===== src/rtl/div_pkg.sv =====
// Shared constants and FSM encoding for the iterative signed divider.
// DONE_COUNT is the iteration-counter value that marks a completed division.
package div_pkg;
  localparam int WIDTH      = 32;
  localparam int DONE_COUNT = WIDTH + 1;
  localparam int CNT_W      = $clog2(DONE_COUNT + 1);

  typedef enum logic [1:0] {
    IDLE = 2'd0,
    RUN  = 2'd1,
    DONE = 2'd2
  } state_t;
endpackage


===== src/rtl/div_iter_counter.sv =====
// Iteration counter: synchronous active-low clear, count enable, done flag at DONE_COUNT.
// Single-cycle update; no backpressure, the counter simply holds when not enabled.
module div_iter_counter
  import div_pkg::*;
(
  input  logic             clock,
  input  logic             i_clr_n,
  input  logic             i_en,
  output logic [CNT_W-1:0] o_cnt,
  output logic             o_done
);

  logic [CNT_W-1:0] r_cnt;

  always_ff @(posedge clock) begin
    if (!i_clr_n) begin
      r_cnt <= '0;
    end else if (i_en) begin
      r_cnt <= r_cnt + 1'b1;
    end
  end

  assign o_cnt  = r_cnt;
  assign o_done = (r_cnt == CNT_W'(DONE_COUNT));

endmodule


===== src/rtl/div_iter_unit.sv =====
// Iterative signed restoring divider: one quotient bit per cycle on operand magnitudes.
// Result pulse 33 cycles after start; a new start at any time aborts the division in flight.
module div_iter_unit
  import div_pkg::*;
(
  input  logic             clock,
  input  logic             ctrl_reset,
  input  logic             ctrl_DIV,
  input  logic [WIDTH-1:0] data_operandA,
  input  logic [WIDTH-1:0] data_operandB,
  output logic [WIDTH-1:0] data_result,
  output logic             data_exception,
  output logic             data_resultRDY,
  output logic             busy
);

  localparam logic [CNT_W-1:0] LAST_ITER = CNT_W'(DONE_COUNT - 2);

  state_t           r_state, w_state_nxt;
  logic [WIDTH:0]   r_rem;
  logic [WIDTH-1:0] r_quo, r_dvs, r_result;
  logic             r_neg_q, r_divzero, r_exc;

  logic [CNT_W-1:0] w_cnt;
  logic             w_cnt_done, w_cnt_clr_n, w_cnt_en, w_last;
  logic [WIDTH-1:0] w_abs_a, w_abs_b, w_quo_nxt, w_quo_fix;
  logic [WIDTH:0]   w_rem_sh, w_diff, w_rem_nxt;
  logic             w_fits;

  div_iter_counter u_cnt (
    .clock   (clock),
    .i_clr_n (w_cnt_clr_n),
    .i_en    (w_cnt_en),
    .o_cnt   (w_cnt),
    .o_done  (w_cnt_done)
  );

  assign w_cnt_clr_n = ctrl_reset & ~ctrl_DIV;
  assign w_cnt_en    = (r_state != IDLE) & ~w_cnt_done;
  assign w_last      = (r_state == RUN) && (w_cnt == LAST_ITER);

  assign w_abs_a = data_operandA[WIDTH-1] ? -data_operandA : data_operandA;
  assign w_abs_b = data_operandB[WIDTH-1] ? -data_operandB : data_operandB;

  // True shifted remainder is {r_rem, quo msb}; its top bit alone guarantees it exceeds the divisor.
  assign w_rem_sh  = {r_rem[WIDTH-1:0], r_quo[WIDTH-1]};
  assign w_fits    = r_rem[WIDTH] | (w_rem_sh >= {1'b0, r_dvs});
  assign w_diff    = w_rem_sh - {1'b0, r_dvs};
  assign w_rem_nxt = w_fits ? w_diff : w_rem_sh;
  assign w_quo_nxt = {r_quo[WIDTH-2:0], w_fits};
  assign w_quo_fix = r_divzero ? '0 : (r_neg_q ? -w_quo_nxt : w_quo_nxt);

  always_comb begin
    w_state_nxt = r_state;
    case (r_state)
      IDLE:    if (ctrl_DIV) w_state_nxt = RUN;
      RUN: begin
        if (ctrl_DIV)    w_state_nxt = RUN;
        else if (w_last) w_state_nxt = DONE;
      end
      DONE:    w_state_nxt = ctrl_DIV ? RUN : IDLE;
      default: w_state_nxt = IDLE;
    endcase
  end

  always_ff @(posedge clock) begin
    if (!ctrl_reset) begin
      r_state <= IDLE;
    end else begin
      r_state <= w_state_nxt;
    end
  end

  always_ff @(posedge clock) begin
    if (!ctrl_reset) begin
      r_rem     <= '0;
      r_quo     <= '0;
      r_dvs     <= '0;
      r_neg_q   <= 1'b0;
      r_divzero <= 1'b0;
      r_result  <= '0;
      r_exc     <= 1'b0;
    end else if (ctrl_DIV) begin
      r_rem     <= '0;
      r_quo     <= w_abs_a;
      r_dvs     <= w_abs_b;
      r_neg_q   <= data_operandA[WIDTH-1] ^ data_operandB[WIDTH-1];
      r_divzero <= (data_operandB == '0);
      r_result  <= '0;
      r_exc     <= 1'b0;
    end else if (r_state == RUN) begin
      r_rem <= w_rem_nxt;
      r_quo <= w_quo_nxt;
      if (w_last) begin
        r_result <= w_quo_fix;
        r_exc    <= r_divzero;
      end
    end
  end

  assign data_result    = r_result;
  assign data_exception = r_exc;
  assign data_resultRDY = (r_state == DONE);
  assign busy           = (r_state == RUN);

endmodule

===== config.mk =====
export PLATFORM = asap7
export DESIGN_NAME = div_iter_unit
export DESIGN_NICKNAME = d
export VERILOG_FILES = /design/src/rtl/div_pkg.sv /design/src/rtl/div_iter_counter.sv /design/src/rtl/div_iter_unit.sv
export SDC_FILE = /design/constraint.sdc
export NUM_CORES = 1
export LEC_CHECK = 0
export BUFFER_PORTS_ARGS = -buffer_cell BUFx2_ASAP7_75t_R
export CORE_MARGIN = 1
export CORE_UTILIZATION = 45
export CORNER = TC
export CTS_CLUSTER_DIAMETER = 15
export CTS_CLUSTER_SIZE = 14
export DETAILED_ROUTE_END_ITERATION = 7
export GPL_TIMING_DRIVEN = 0
export PLACE_DENSITY_LB_ADDON = 0.25
export SLEW_MARGIN = 20
export SYNTH_ARGS = -nofsm -noshare
export SYNTH_HDL_FRONTEND = slang
export SYNTH_SLANG_ARGS = --single-unit

===== constraint.sdc =====
# times in ps, capacitances in fF
create_clock -name clock -period 1210 [get_ports clock]
set_input_delay 60.5 -clock clock [delete_from_list [all_inputs] [get_ports clock]]
set_output_delay 60.5 -clock clock [all_outputs]
set_load 0.5 [all_outputs]

# After elaboration in Yosys (flattened, before gate mapping)
# Cells that the tools add are included.
[word_totals]
regBits = 140
inputBits = 67
output_inout_bits = 35
[classes]
addsub = 5
magnitude_cmp = 1
n_eq_ne = 6
muxes = 12
bitwise_logic = 7
n_reduce_logical = 8
[ops]
columns = ["op", "n"]
rows = [
  ["$mux 32", 6],
  ["$neg 32->32", 3],
  ["$ge 33x32->1", 1],
  ["$mux 33", 1],
  ["$sub 33x32->33", 1],
  ["$logic_not 32->1", 1],
  ["$add 6x1->6 const B", 1],
  ["$eq 6x5->1 const B", 1],
  ["$eq 6x6->1 const B", 1],
  ["$mux 2", 3],
  ["$pmux 2 s3", 1],
  ["$reduce_and 2->1", 2],
  ["$reduce_bool 2->1", 2],
  ["$ne 3x2->1 const B", 1],
  ["$not 1->1", 3],
  ["$and 1x1->1", 2],
  ["$eq 2x1->1 const B", 1],
  ["$eq 2x2->1 const B", 1],
  ["$logic_not 2->1", 1],
  ["$ne 2x2->1 const B", 1],
  ["$reduce_or 2->1", 1],
  ["$logic_and 1x1->1", 1],
  ["$mux 1", 1],
  ["$or 1x1->1", 1],
  ["$xor 1x1->1", 1],
]

# Longest topological paths before layout
# Gate-level depths: netlist (run 1).
[logic_depth]
depth_word = 5
ltp_mapped = 14

# Hierarchy
# From an unflattened synthesis (run 1), not the netlist that was laid out.
[hier_totals]
cells_unflattened = 1256
hier_area_um2 = 154.810
[modules_own_cells]
columns = ["mod", "n_inst", "cells_each", "area_per_inst_um2", "seq_area_each_um2"]
rows = [
  ["div_iter_unit", 1, 1225, 150.859, 39.074],
  ["div_iter_counter", 1, 31, 3.951, 1.750],
]

# Worst setup path before layout (run 1)
# No wires, ideal clock.
[synth_path]
path_kind = "input to register"
start = "input data_operandB[4]"
end = "register r_dvs[30]"
setup_ps = 6.8
arrival_time_ps = 522.5
t_required_ps = 1203.2
path_slack_ps = 680.7
stages = 11
path_buffers = 0
path_cell_list = "OR5x1 > OR5x1 > OR5x1 > OR3x1 > OR3x1 > OR3x1 > OR3x1 > OR3x1 > NAND2x1 > XNOR2x2 > OA211x2"
[synth_via]
elab_chain_len = 2
[synth_rtl]
columns = ["item", "line_no", "source"]
rows = [
  ["start: declaration", "div_iter_unit.sv:10", "input logic [WIDTH-1:0] data_operandB,"],
  ["$neg 32->32", "div_iter_unit.sv:43", "assign w_abs_b = data_operandB[WIDTH-1] ? -data_operandB : data_operandB;"],
  ["$mux 32", "div_iter_unit.sv:43", ""],
  ["end signal: assignment", "div_iter_unit.sv:86", "r_dvs <= w_abs_b;"],
  ["end: declaration", "div_iter_unit.sv:21", "logic [WIDTH-1:0] r_quo, r_dvs, r_result;"],
]
# Every way passes these cells.
# A chain may end at the register's enable or synchronous reset.

# Final worst setup path (run 1)
[layout_path]
start = "register r_dvs[6]"
end = "register r_result[4], in the netlist data_result[4]"
[layout_via]
elab_chain_len = 5
[layout_rtl]
columns = ["item", "line_no", "source"]
rows = [
  ["$ge 33x32->1", "div_iter_unit.sv:47", "assign w_fits = r_rem[WIDTH] | (w_rem_sh >= {1'b0, r_dvs});"],
  ["$or 1x1->1", "div_iter_unit.sv:47", ""],
  ["$neg 32->32", "div_iter_unit.sv:51", "assign w_quo_fix = r_divzero ? '0 : (r_neg_q ? -w_quo_nxt : w_quo_nxt);"],
  ["$mux 32 (2 in series)", "div_iter_unit.sv:51", ""],
  ["end signal: assignment", "div_iter_unit.sv:95", "r_result <= w_quo_fix;"],
  ["end: declaration", "div_iter_unit.sv:21", ""],
]
# Every way passes these cells.

==> parameters.txt, run 1 <==
Parameter                              Value

Detailed routing
  M2 Wirelength ... 1530 um
  Final routed wirelength across all metal layers ... 3640 um
  Post-detailed-route wirelength per cell ... 2.458 um
  DRC violations left ... 0
  Number of vias in the routed layout ... 11.83k
  Detailed Route Iter0 Violations ... 357
  WL M4 ... 349 um
  M3 wire length ... 1679 um
  First-pass iteration count of the detailed router ... 4
  Post-detailed-route via-to-cell ratio ... 7.987
  ANT nets after route ... 0

Logic synthesis
  Fraction of synthesis flops using an asynchronous set or reset pin ... 0
  Leading cell types by total area after synthesis ... DFFHQNx1_ASAP7_75t_R, XNOR2x2_ASAP7_75t_R, OA211x2_ASAP7_75t_R
  Number of warnings reported in the yosys synthesis log ... 1
  Cell with the most instances after synthesis ... DFFHQNx1_ASAP7_75t_R
  Post-Synthesis Net Count ... 1281
  Area fraction of the dominant cell type after synthesis ... 0.2656
  Top cells by instance count after synthesis ... DFFHQNx1_ASAP7_75t_R, XNOR2x2_ASAP7_75t_R, AND2x2_ASAP7_75t_R, INVx1_ASAP7_75t_R, OA211x2_ASAP7_75t_R
  Dominant register cell in the synthesized netlist ... DFFHQNx1_ASAP7_75t_R
  FF+latch count, synth ... 140
  Synth area leader ... DFFHQNx1_ASAP7_75t_R
  Synthesized instance count ... 1213
  Post-synthesis cell type count ... 33
  Mapped Area ... 153.7 sq um
  Sequential-to-total area share from yosys stat ... 0.2656
  Mapped Avg Cell Area ... 0.1267 sq um

Setup path
  Family of cells with the greatest summed delay on the critical path ... compound AO/OA/AOI/OAI gates
  Number of buffer and inverter instances along the worst setup path ... 3
  Crit end category ... flip-flop
  Slowest stage cell, crit path ... DFFHQNx1_ASAP7_75t_R
  CP Max Fanout ... 10
  Cell occurring most often along the worst timing path ... BUFx2_ASAP7_75t_R
  Startpoint types ... flip-flop
  CP Class ... flip-flop to flip-flop
  Crit path DAT ... 586 ps
  Data required time at the worst endpoint ... 1279 ps
  Sequence of cells on the critical path ... BUFx2 -> XNOR2x2 -> AND2x2 -> AO32x1 -> AO21x1 -> AO31x2 -> AOI21x1 -> OA21x2 -> BUFx2 -> BUFx2 -> AND2x2 -> AO21x1 -> XNOR2x2 -> OAI22x1
  Slowest stage delay, CP ... 49 ps

Place
  Number of port buffers ... 100
  Worst slack, placed ... 625.0 ps
  Detailed placement HPWL ... 2852 um
  Final weighted congestion in routability-driven placement ... 0.5998

Floorplanning
  Floorplan Core Area ... 338.1 sq um
  Die Y-Extent ... 20.48 um
  Initial Utilization ... 0.4547
  Die outline area ... 419.6 sq um
  I/O pin count ... 102
  Number of placement rows ... 68
  DIE WIDTH ... 20.48 um

CTS
  Total number of H-tree levels ... 4
  Clock latency on the worst-skew pair ... 88 ps
  Post-CTS setup-driven buffer insertion count ... 0
  Post-cts repair resize count ... 0
  Num CTS Buffers ... 17
  Clock Root Buffer ... BUFx4_ASAP7_75t_R
  Clock slew at reported path FFs ... 16 ps
  Max Buffers Root-to-Sink ... 2
  CTS hold repair buffers ... 0
  Clock tree from TritonCTS ... built
  Number of clock sinks ... 140

Timing
  Setup Total Neg Slack ... 0 ps
  Setup violations, final ... 0
  Max-Slew Margin vs Limit ... 0.7411
  Setup repair after global routing missed its margin ... no
  Final count of hold timing violations ... 0
  Final cycle utilization of the critical path ... 0.4267
  Pins over their slew limit ... 0
  Maximum operating frequency ... 1937 MHz
  Fin worst setup slack ... 693.6 ps
  Slew at the pin with the worst max-slew slack ... 82.84 ps
  Worst setup skew after layout ... 5.874 ps
  Time the final worst path needs with I/O delays and setup ... 516.4 ps

Finish
  Post-synthesis to final-layout area growth ... 11.99%
  Fraction of final layout cells with drive strength greater than 1 ... 0.4758
  Fillcell total ... 1779
  # diodes ... 0
  Fin nets ... 1400

Power
  Share of total power in combinational logic ... 0.312
  Internal Power ... 343.6 uW
  Worst-case vdd ir drop ... 1.188 mV
  Sequential fraction of design power ... 0.322
  Reported leakage power ... 151.3 nW
  Proportion of total power due to net switching ... 0.2884
  Psw ... 139.3 uW
  Clock share of power ... 0.365
  Power density over cell area ... 2806 nW/um^2

Global routing
  Global-route usage over all layers ... 0.1058
  Wire length of the first global-routing pass ... 5526 um
  Gr ovfl total ... 0
  Via count of the first global-routing pass ... 10.46k
  Maximum number of pins on one net before global-route repair ... 17

Job
  Max-capacitance violation count ... 0

Min path
  Hold WC Path Type ... input port to flip-flop

Run status
  Result of the run ... finished clean
## sequential cells by signal (all words and copies together), names as in the netlist
name            count
r_divzero           1
data_result        32
r_quo              32
r_neg_q             1
r_rem              33
r_state             2
u_cnt.o_cnt         6
data_exception      1
r_dvs              32
## power groups by stage
stage	Combinational [mW]	Sequential [mW]	Clock, mW
after floorplan	0.129	0.158	0
after global placement	0.149	0.160	0
after detailed placement	0.150	0.160	0
after CTS	0.150	0.155	0.178
after global routing	0.157	0.156	0.182
final	0.151	0.156	0.176
## stage by stage
step                        util  hold slack, ps  cells  total power [mW]  cell area [sq um]
final                     0.5092           6.717   1481            0.4831              172.2
after global routing      0.5092          0.9923   1481            0.4949              172.2
after CTS                 0.5092           3.681   1481            0.4835              172.2
after detailed placement  0.4880           51.94   1449            0.3097              165.0
after global placement    0.4880           51.70   1449            0.3091              165.0
after floorplan                -           50.46   1213            0.2870              153.7
## layout by cell type, fill, tap and decap left out, types with 23 or more instances in the layout
cell and count:
AND2x2_ASAP7_75t_R 103, AND3x1_ASAP7_75t_R 38, AO21x1_ASAP7_75t_R 89, AOI211x1_ASAP7_75t_R 23
BUFx2_ASAP7_75t_R 175, DFFHQNx1_ASAP7_75t_R 140, INVx1_ASAP7_75t_R 103, NAND2x1_ASAP7_75t_R 93
OA211x2_ASAP7_75t_R 98, OA21x2_ASAP7_75t_R 38, OAI22x1_ASAP7_75t_R 33, OR3x1_ASAP7_75t_R 49
XNOR2x2_ASAP7_75t_R 135, XOR2x2_ASAP7_75t_R 30
## logic make-up after synthesis
family / Yosys count / synth area share
AO/OA/AOI/OAI: 364 / 0.2784
AND/OR/NAND/NOR: 356 / 0.2101
buffers and inverters: 178 / 0.06487
XOR/XNOR: 165 / 0.1721
flip-flops: 140 / 0.2656
adder cells (fa/ha/maj): 10 / 0.009010
## worst register-to-register path, delay by kind of cell, from the launching register on
kind,cells,stage delay [ps]
AOI/OAI and AO/OA,7,199
buffers and inverters,3,112
xor gates and xnor gates,2,79
and+or+nand+nor,2,59
DFF,1,49
## layer usage
layer  share of wire  vias up  global-route usage
M5             0.021        3             0.02099
M7                 0        -                   0
M2              0.42     6513              0.2634
M4             0.096       95             0.02795
M1                 -     4513                   -
M6            0.0011        0                   0
M3              0.46      705              0.2029
## worst paths after layout
kind                                        start         endpoint  slack (ps)  cells after the start
worst min register to register    data_result[13]  data_result[13]          52                      1
worst max-delay path                     r_dvs[6]   data_result[4]         694                     14
worst max register to register           r_dvs[6]   data_result[4]         694                     14
worst min-delay path            data_operandB[18]        r_dvs[18]           7                      3
## final cells by class
| cell class | count | area [sq um] | area share |
|---|---|---|---|
| Clock inverter | 5 | 0.6853 | 0.003980 |
| Clock buffer | 27 | 6.488 | 0.03769 |
| Tap cell | 136 | 3.966 | 0.02304 |
| Multi-Input combinational cell | 895 | 102.9 | 0.5979 |
| Sequential cell | 140 | 40.82 | 0.2371 |
| Timing Repair Buffer | 100 | 7.290 | 0.04234 |
| Inverter | 103 | 4.505 | 0.02617 |
| Buffer | 75 | 5.468 | 0.03176 |
Note: power is estimated with default switching activity, not from simulation.
==> run 2: changes to the inputs <==
Settings changed: ABC_AREA set to 1.
Clock period 1210 ps to 490 ps, I/O delays scaled along.
==> parameters.txt, run 2 <==
Parameter                              Value

Run status
  Result of the run ... finished clean

Setup path
  Depth of the worst register-to-register path ... 12
  Family of cells with the greatest summed delay on the critical path ... simple AND/OR/NAND/NOR gates
  Number of buffer and inverter instances along the worst setup path ... 3
  Data required time at the worst endpoint ... 560 ps
  Crit path DAT ... 507 ps
  Startpoint types ... flip-flop
  Crit end category ... flip-flop
  Sequence of cells on the critical path ... XNOR2x1 -> NAND2x2 -> NOR2x2 -> NAND2x2 -> NOR3x2 -> INVx2 -> AOI21x1 -> NOR2x2 -> INVx1 -> BUFx2 -> AO21x1 -> AOI21x1
  Slowest stage delay, CP ... 75 ps
  Reg-to-Reg Start ... r_rem[7]
  CP Max Fanout ... 10
  Slowest stage cell, crit path ... DFFHQNx1_ASAP7_75t_R
  CP Class ... flip-flop to flip-flop
  FF-to-FF End ... r_rem[10]
  Register-to-register setup slack ... 53 ps

Place
  Area of placed instances ... 193.7 sq um
  Number of instances in the placed design ... 1843
  Final weighted congestion in routability-driven placement ... 0.5759
  Number of port buffers ... 100
  Detailed placement HPWL ... 3393 um

Power
  Power density over cell area ... 5098 nW/um^2
  Reported leakage power ... 185.9 nW
  Worst-case vdd ir drop ... 2.235 mV

CTS
  Total number of H-tree levels ... 4
  Number of clock sinks ... 140
  Post-CTS setup-driven buffer insertion count ... 0
  Clock tree from TritonCTS ... built
  Clock latency on the worst-skew pair ... 87 ps
  Clock Root Buffer ... BUFx4_ASAP7_75t_R
  Clock slew at reported path FFs ... 16 ps
  Max Buffers Root-to-Sink ... 2
  Num CTS Buffers ... 17

Min path
  Worst min-delay path startpoint ... data_operandA[3]
  Worst Hold End ... r_quo[3]
  Hold WC Path Type ... input port to flip-flop
  Number of cells on the worst hold path ... 5

Logic synthesis
  Leading cell types by total area after synthesis ... DFFHQNx1_ASAP7_75t_R, AOI21x1_ASAP7_75t_R, AO21x1_ASAP7_75t_R
  Cell with the most instances after synthesis ... INVx1_ASAP7_75t_R
  Dominant register cell in the synthesized netlist ... DFFHQNx1_ASAP7_75t_R
  Mapped Avg Cell Area ... 0.1142 sq um
  Synthesized instance count ... 1595
  Fraction of synthesis flops using an asynchronous set or reset pin ... 0
  Top cells by instance count after synthesis ... INVx1_ASAP7_75t_R, AOI21x1_ASAP7_75t_R, AO21x1_ASAP7_75t_R
  Mapped Area ... 182.1 sq um
  Area share of xor/xnor cells in the synthesized design ... 0.1125
  Number of warnings reported in the yosys synthesis log ... 1
  Synthesized-area fraction occupied by ao, oa, aoi and oai cells ... 0.3266
  FF+latch count, synth ... 140
  Synth area leader ... DFFHQNx1_ASAP7_75t_R
  Area fraction of the dominant cell type after synthesis ... 0.2242
  Adder and majority cell fraction of the synthesized area ... 0.001121
  Post-Synthesis Net Count ... 1663
  Basic-gate share of the synthesized area counting and, or, nand and nor cells ... 0.2492
  Sequential-to-total area share from yosys stat ... 0.2242
  Post-synthesis cell type count ... 43
  Largest family of logic cells by synthesized area ... compound AO/OA/AOI/OAI gates

Global routing
  Gr ovfl total ... 0
  Wire length of the first global-routing pass ... 6635 um
  Via count of the first global-routing pass ... 13.06k
  Maximum number of pins on one net before global-route repair ... 17
  Global-route usage over all layers ... 0.1065

Finish
  Leading cell type in the layout, fill and taps excluded ... BUFx2_ASAP7_75t_R
  Register containing the most flip-flops in the final layout ... r_rem
  Fraction of final layout cells with drive strength greater than 1 ... 0.3342
  Fillcell total ... 2224
  Fin nets ... 1901
  Leading cell types in the layout, fill and taps excluded ... BUFx2_ASAP7_75t_R, INVx1_ASAP7_75t_R, AOI21x1_ASAP7_75t_R
  Number of flip-flops in the largest register ... 33
  Finished Cell Area ... 209.3 sq um
  # diodes ... 0
  Post-synthesis to final-layout area growth ... 14.92%
  Final standard cell count with taps included and fillers excluded ... 1994

Detailed routing
  First-pass iteration count of the detailed router ... 4
  Final routed wirelength across all metal layers ... 4210 um
  ANT nets after route ... 0
  Detailed Route Iter0 Violations ... 145
  Post-detailed-route via-to-cell ratio ... 7.089
  Number of vias in the routed layout ... 14.14k
  Post-detailed-route wirelength per cell ... 2.111 um
  DRC violations left ... 0

Floorplanning
  Number of placement rows ... 74
  Initial Utilization ... 0.4538
  Die Y-Extent ... 22.12 um
  Floorplan Core Area ... 401.4 sq um
  Die outline area ... 489.2 sq um
  I/O pin count ... 102
  DIE WIDTH ... 22.12 um

Job
  Max-capacitance violation count ... 0

Timing
  Final cycle utilization of the critical path ... 0.8919
  Max-Slew Margin vs Limit ... 0.7100
  Time the final worst path needs with I/O delays and setup ... 437.0 ps
  Pins over their slew limit ... 0
  Final count of hold timing violations ... 0
  Maximum operating frequency ... 2288 MHz
  Setup repair after global routing missed its margin ... no
  Worst setup skew after layout ... 5.566 ps
  Slew at the pin with the worst max-slew slack ... 92.80 ps
  Setup violations, final ... 0
  Smallest hold slack ... 5.566 ps
  Setup Total Neg Slack ... 0 ps
-- run 2: cell count changes after synthesis, moves of 70 or more --
cell,change
OA211x2_ASAP7_75t_R,-95
AOI21x1_ASAP7_75t_R,+159
NOR2x1_ASAP7_75t_R,+129
OAI21x1_ASAP7_75t_R,+70
INVx1_ASAP7_75t_R,+122
AO21x1_ASAP7_75t_R,+82
XNOR2x2_ASAP7_75t_R,-107
-- run 2: layout make-up --
class | instances | area, sq um | area share
multi-input cells | 1154 | 125.5 | 0.5999
flip-flops and latches | 140 | 40.82 | 0.1951
repair buffers | 219 | 15.97 | 0.07628
inverters | 228 | 10.02 | 0.04786
plain buffers | 73 | 5.730 | 0.02738
clock buffers | 26 | 5.686 | 0.02717
well taps | 148 | 4.316 | 0.02062
clock inverters | 6 | 1.210 | 0.005782
-- run 2: kinds of logic (layout without fill, tap and decap cells) --
kind of cell | Yosys count | count (layout)
fa+ha+maj | 1 | 1
simple gates | 472 | 472
buf+inv | 301 | 552
compound gates | 554 | 554
flops | 140 | 140
xor+xnor | 127 | 127
-- run 2: stage by stage --
stage / total power [mW] / util / setup WS, ps
2_1_floorplan: 0.6195 / - / 103.5
3_3_place_gp: 0.6603 / 0.4827 / 59.65
3_5_place_dp: 0.6625 / 0.4827 / 59.59
4_1_cts: 1.069 / 0.5197 / 57.63
5_1_grt: 1.097 / 0.5215 / 36.36
6_report: 1.067 / 0.5215 / 52.96
-- run 2: worst register-to-register path, delay by kind of cell (launching register included) --
kind,cells,stage delay [ps]
and+or+nand+nor,5,123
DFF,1,75
xor gates and xnor gates,1,43
buffers and inverters,3,112
AOI/OAI and AO/OA,3,67
-- run 2: report_power, final --
part | leakage, nW | switching (mW) | total (mW) | internal, mW
Clock | 9.32 | 0.147 | 0.397 | 0.250
Sequential | 31.1 | 0.0173 | 0.371 | 0.353
Combinational | 145 | 0.164 | 0.299 | 0.135
-- run 2: timing repair --
| action | CTS | global route |
|---|---|---|
| endpoints found under the hold margin | 66 | 10 |
| gates resized for setup | 0 | 0 |
| hold buffers | 109 | 10 |
-- run 2: per-layer routing --
metal / global-route usage / part of all wire / wire length (um)
M4: 0.02114 / 0.086 / 363
M2: 0.2726 / 0.43 / 1813
M6: 0 / 0 / 0
M7: 0 / 0 / 0
M3: 0.2044 / 0.46 / 1947
M5: 0.02130 / 0.020 / 86
-- run 2: worst max path at each step --
stage                            to  slack (ps)  depth (start not counted)      from
floorplan           data_result[13]         103                         14  r_rem[7]
global placement          r_rem[10]          60                         12  r_rem[7]
detailed placement        r_rem[10]          60                         12  r_rem[7]
CTS                       r_rem[10]          58                         12  r_rem[7]
global route              r_rem[10]          36                         12  r_rem[7]
finish                    r_rem[10]          53                         12  r_rem[7]
==> run 3: changes to the inputs <==
Settings changed: PLACE_DENSITY set to 0.7, PLACE_DENSITY_LB_ADDON 0.25 to not set, SETUP_SLACK_MARGIN set to 10.0.
==> parameters.txt, run 3 (same netlist as run 2, synthesis figures left out) <==
Parameter                              Value

Finish
  Post-synthesis to final-layout area growth ... 13.99%
  Fin nets ... 1888
  Fraction of final layout cells with drive strength greater than 1 ... 0.3291
  Core utilization of the finished layout ... 0.5172
  # diodes ... 0
  Register containing the most flip-flops in the final layout ... r_rem
  Leading cell type in the layout, fill and taps excluded ... BUFx2_ASAP7_75t_R
  Number of flip-flops in the largest register ... 33
  Leading cell types in the layout, fill and taps excluded ... BUFx2_ASAP7_75t_R, INVx1_ASAP7_75t_R, AOI21x1_ASAP7_75t_R

Power
  Internal Power ... 736.9 uW
  Proportion of total power due to net switching ... 0.3041
  Power, Total ... 1.059 mW
  Power density over cell area ... 5102 nW/um^2
  Share of total power in combinational logic ... 0.280
  Worst-case vdd ir drop ... 2.222 mV
  Sequential fraction of design power ... 0.350
  Reported leakage power ... 184.8 nW
  Psw ... 322.0 uW
  Clock share of power ... 0.370

Detailed routing
  M3 wire length ... 1935 um
  Top Layer Used ... M5
  WL M4 ... 303 um
  M2 Wirelength ... 1780 um
  Post-detailed-route wirelength per cell ... 2.063 um
  Number of vias in the routed layout ... 13.98k
  ANT nets after route ... 0
  DRC violations left ... 0
  Final routed wirelength across all metal layers ... 4084 um
  Post-detailed-route via-to-cell ratio ... 7.060
  First-pass iteration count of the detailed router ... 3
  Detailed Route Iter0 Violations ... 175

Floorplanning
  Number of placement rows ... 74
  Floorplan Core Area ... 401.4 sq um
  Die Y-Extent ... 22.12 um
  Die outline area ... 489.2 sq um
  Initial Utilization ... 0.4538
  I/O pin count ... 102
  DIE WIDTH ... 22.12 um

Global routing
  Via count of the first global-routing pass ... 12.99k
  Gr ovfl total ... 0
  Global-route usage over all layers ... 0.1024
  Maximum number of pins on one net before global-route repair ... 17
  Wire length of the first global-routing pass ... 6430 um

Timing
  Pins over their slew limit ... 0
  Setup violations, final ... 0
  Setup Total Neg Slack ... 0 ps
  Worst setup skew after layout ... 5.954 ps
  Final cycle utilization of the critical path ... 0.8778
  Maximum operating frequency ... 2325 MHz
  Final count of hold timing violations ... 0
  Slew at the pin with the worst max-slew slack ... 93.64 ps
  Time the final worst path needs with I/O delays and setup ... 430.1 ps
  Max-Slew Margin vs Limit ... 0.7074
  Setup repair after global routing missed its margin ... no

CTS
  Clock latency on the worst-skew pair ... 87 ps
  Clock tree from TritonCTS ... built
  CTS hold repair buffers ... 106
  Total number of H-tree levels ... 4
  Clock slew at reported path FFs ... 17 ps
  Post-cts repair resize count ... 0
  Max Buffers Root-to-Sink ... 2
  Clock Root Buffer ... BUFx4_ASAP7_75t_R
  Post-CTS setup-driven buffer insertion count ... 0
  Number of clock sinks ... 140
  Num CTS Buffers ... 17

Place
  Detailed placement HPWL ... 3316 um
  Final weighted congestion in routability-driven placement ... 0.5916
  Number of port buffers ... 100

Job
  Max-capacitance violation count ... 0

Setup path
  CP Class ... flip-flop to flip-flop
  Crit end category ... flip-flop
  Startpoint types ... flip-flop
  Crit path DAT ... 501 ps
  CP Max Fanout ... 10
  Data required time at the worst endpoint ... 561 ps

Run status
  Result of the run ... finished clean

Min path
  Hold WC Path Type ... input port to flip-flop
run 3: cell count changes in the layout (fill, tap and decap cells not counted), sizes merged:
cell     delta
BUF        -13
CKINVDC     -3
INV         +2
run 3: worst paths after layout:
check | start | endpoint | slack, ps | cells past startpoint
worst max register to register | r_rem[7] | r_rem[20] | 60 | 12
worst max-delay path | r_rem[7] | r_rem[20] | 60 | 12
worst min register to register | r_divzero | r_divzero | 54 | 1
worst min-delay path | data_operandB[10] | r_dvs[10] | 3 | 4
run 3: power by group through the flow:
stage                     sequential [mW]  clock, mW  combinational, mW
after floorplan                     0.378          0              0.241
after global placement              0.381          0              0.278
after detailed placement            0.381          0              0.280
after CTS                           0.371      0.395              0.296
after global routing                0.371      0.405              0.310
final                               0.371      0.392              0.296
run 3: worst max-delay path: stages, from the launching register on:
cell                  delay (ps)
DFFHQNx1_ASAP7_75t_R          76
XNOR2x1_ASAP7_75t_R           42
NAND2x2_ASAP7_75t_R           28
NOR2x2_ASAP7_75t_R            21
NAND2x2_ASAP7_75t_R           21
NOR3x2_ASAP7_75t_R            20
INVx2_ASAP7_75t_R             13
AOI21x1_ASAP7_75t_R           19
NOR2x2_ASAP7_75t_R            33
INVx1_ASAP7_75t_R             41
BUFx2_ASAP7_75t_R             49
AO21x1_ASAP7_75t_R            31
AOI21x1_ASAP7_75t_R           12
run 3: per-layer routing:
layer / vias to the layer above / track usage
M1: 5675 / -
M3: 639 / 0.2024
M7: - / 0
M4: 76 / 0.02058
M6: 0 / 0
M5: 0 / 0.01673
M2: 7589 / 0.2578
run 3: per-stage QoR:
step / instances / cell area, sq um / hold WS (ps) / worst slack, ps
3_5_place_dp: 1843 / 193.7 / 53.11 / 61.95
2_1_floorplan: 1595 / 182.1 / 33.58 / 103.5
3_3_place_gp: 1843 / 193.7 / 53.32 / 66.29
6_report: 1980 / 207.6 / 2.954 / 59.87
5_1_grt: 1980 / 207.6 / 0.3595 / 37.82
4_1_cts: 1980 / 207.6 / 0.2803 / 61.55
run 3: cell type report:
| cell class | count | area [sq um] |
|---|---|---|
| inverter | 228 | 10.02 |
| tap | 148 | 4.316 |
| buffer | 73 | 5.730 |
| clock inverter | 5 | 0.3937 |
| sequential | 140 | 40.82 |
| multi-input combinational | 1154 | 125.5 |
| timing repair buffer | 206 | 15.02 |
| clock buffer | 26 | 5.745 |
| fill | 2119 | 193.8 |
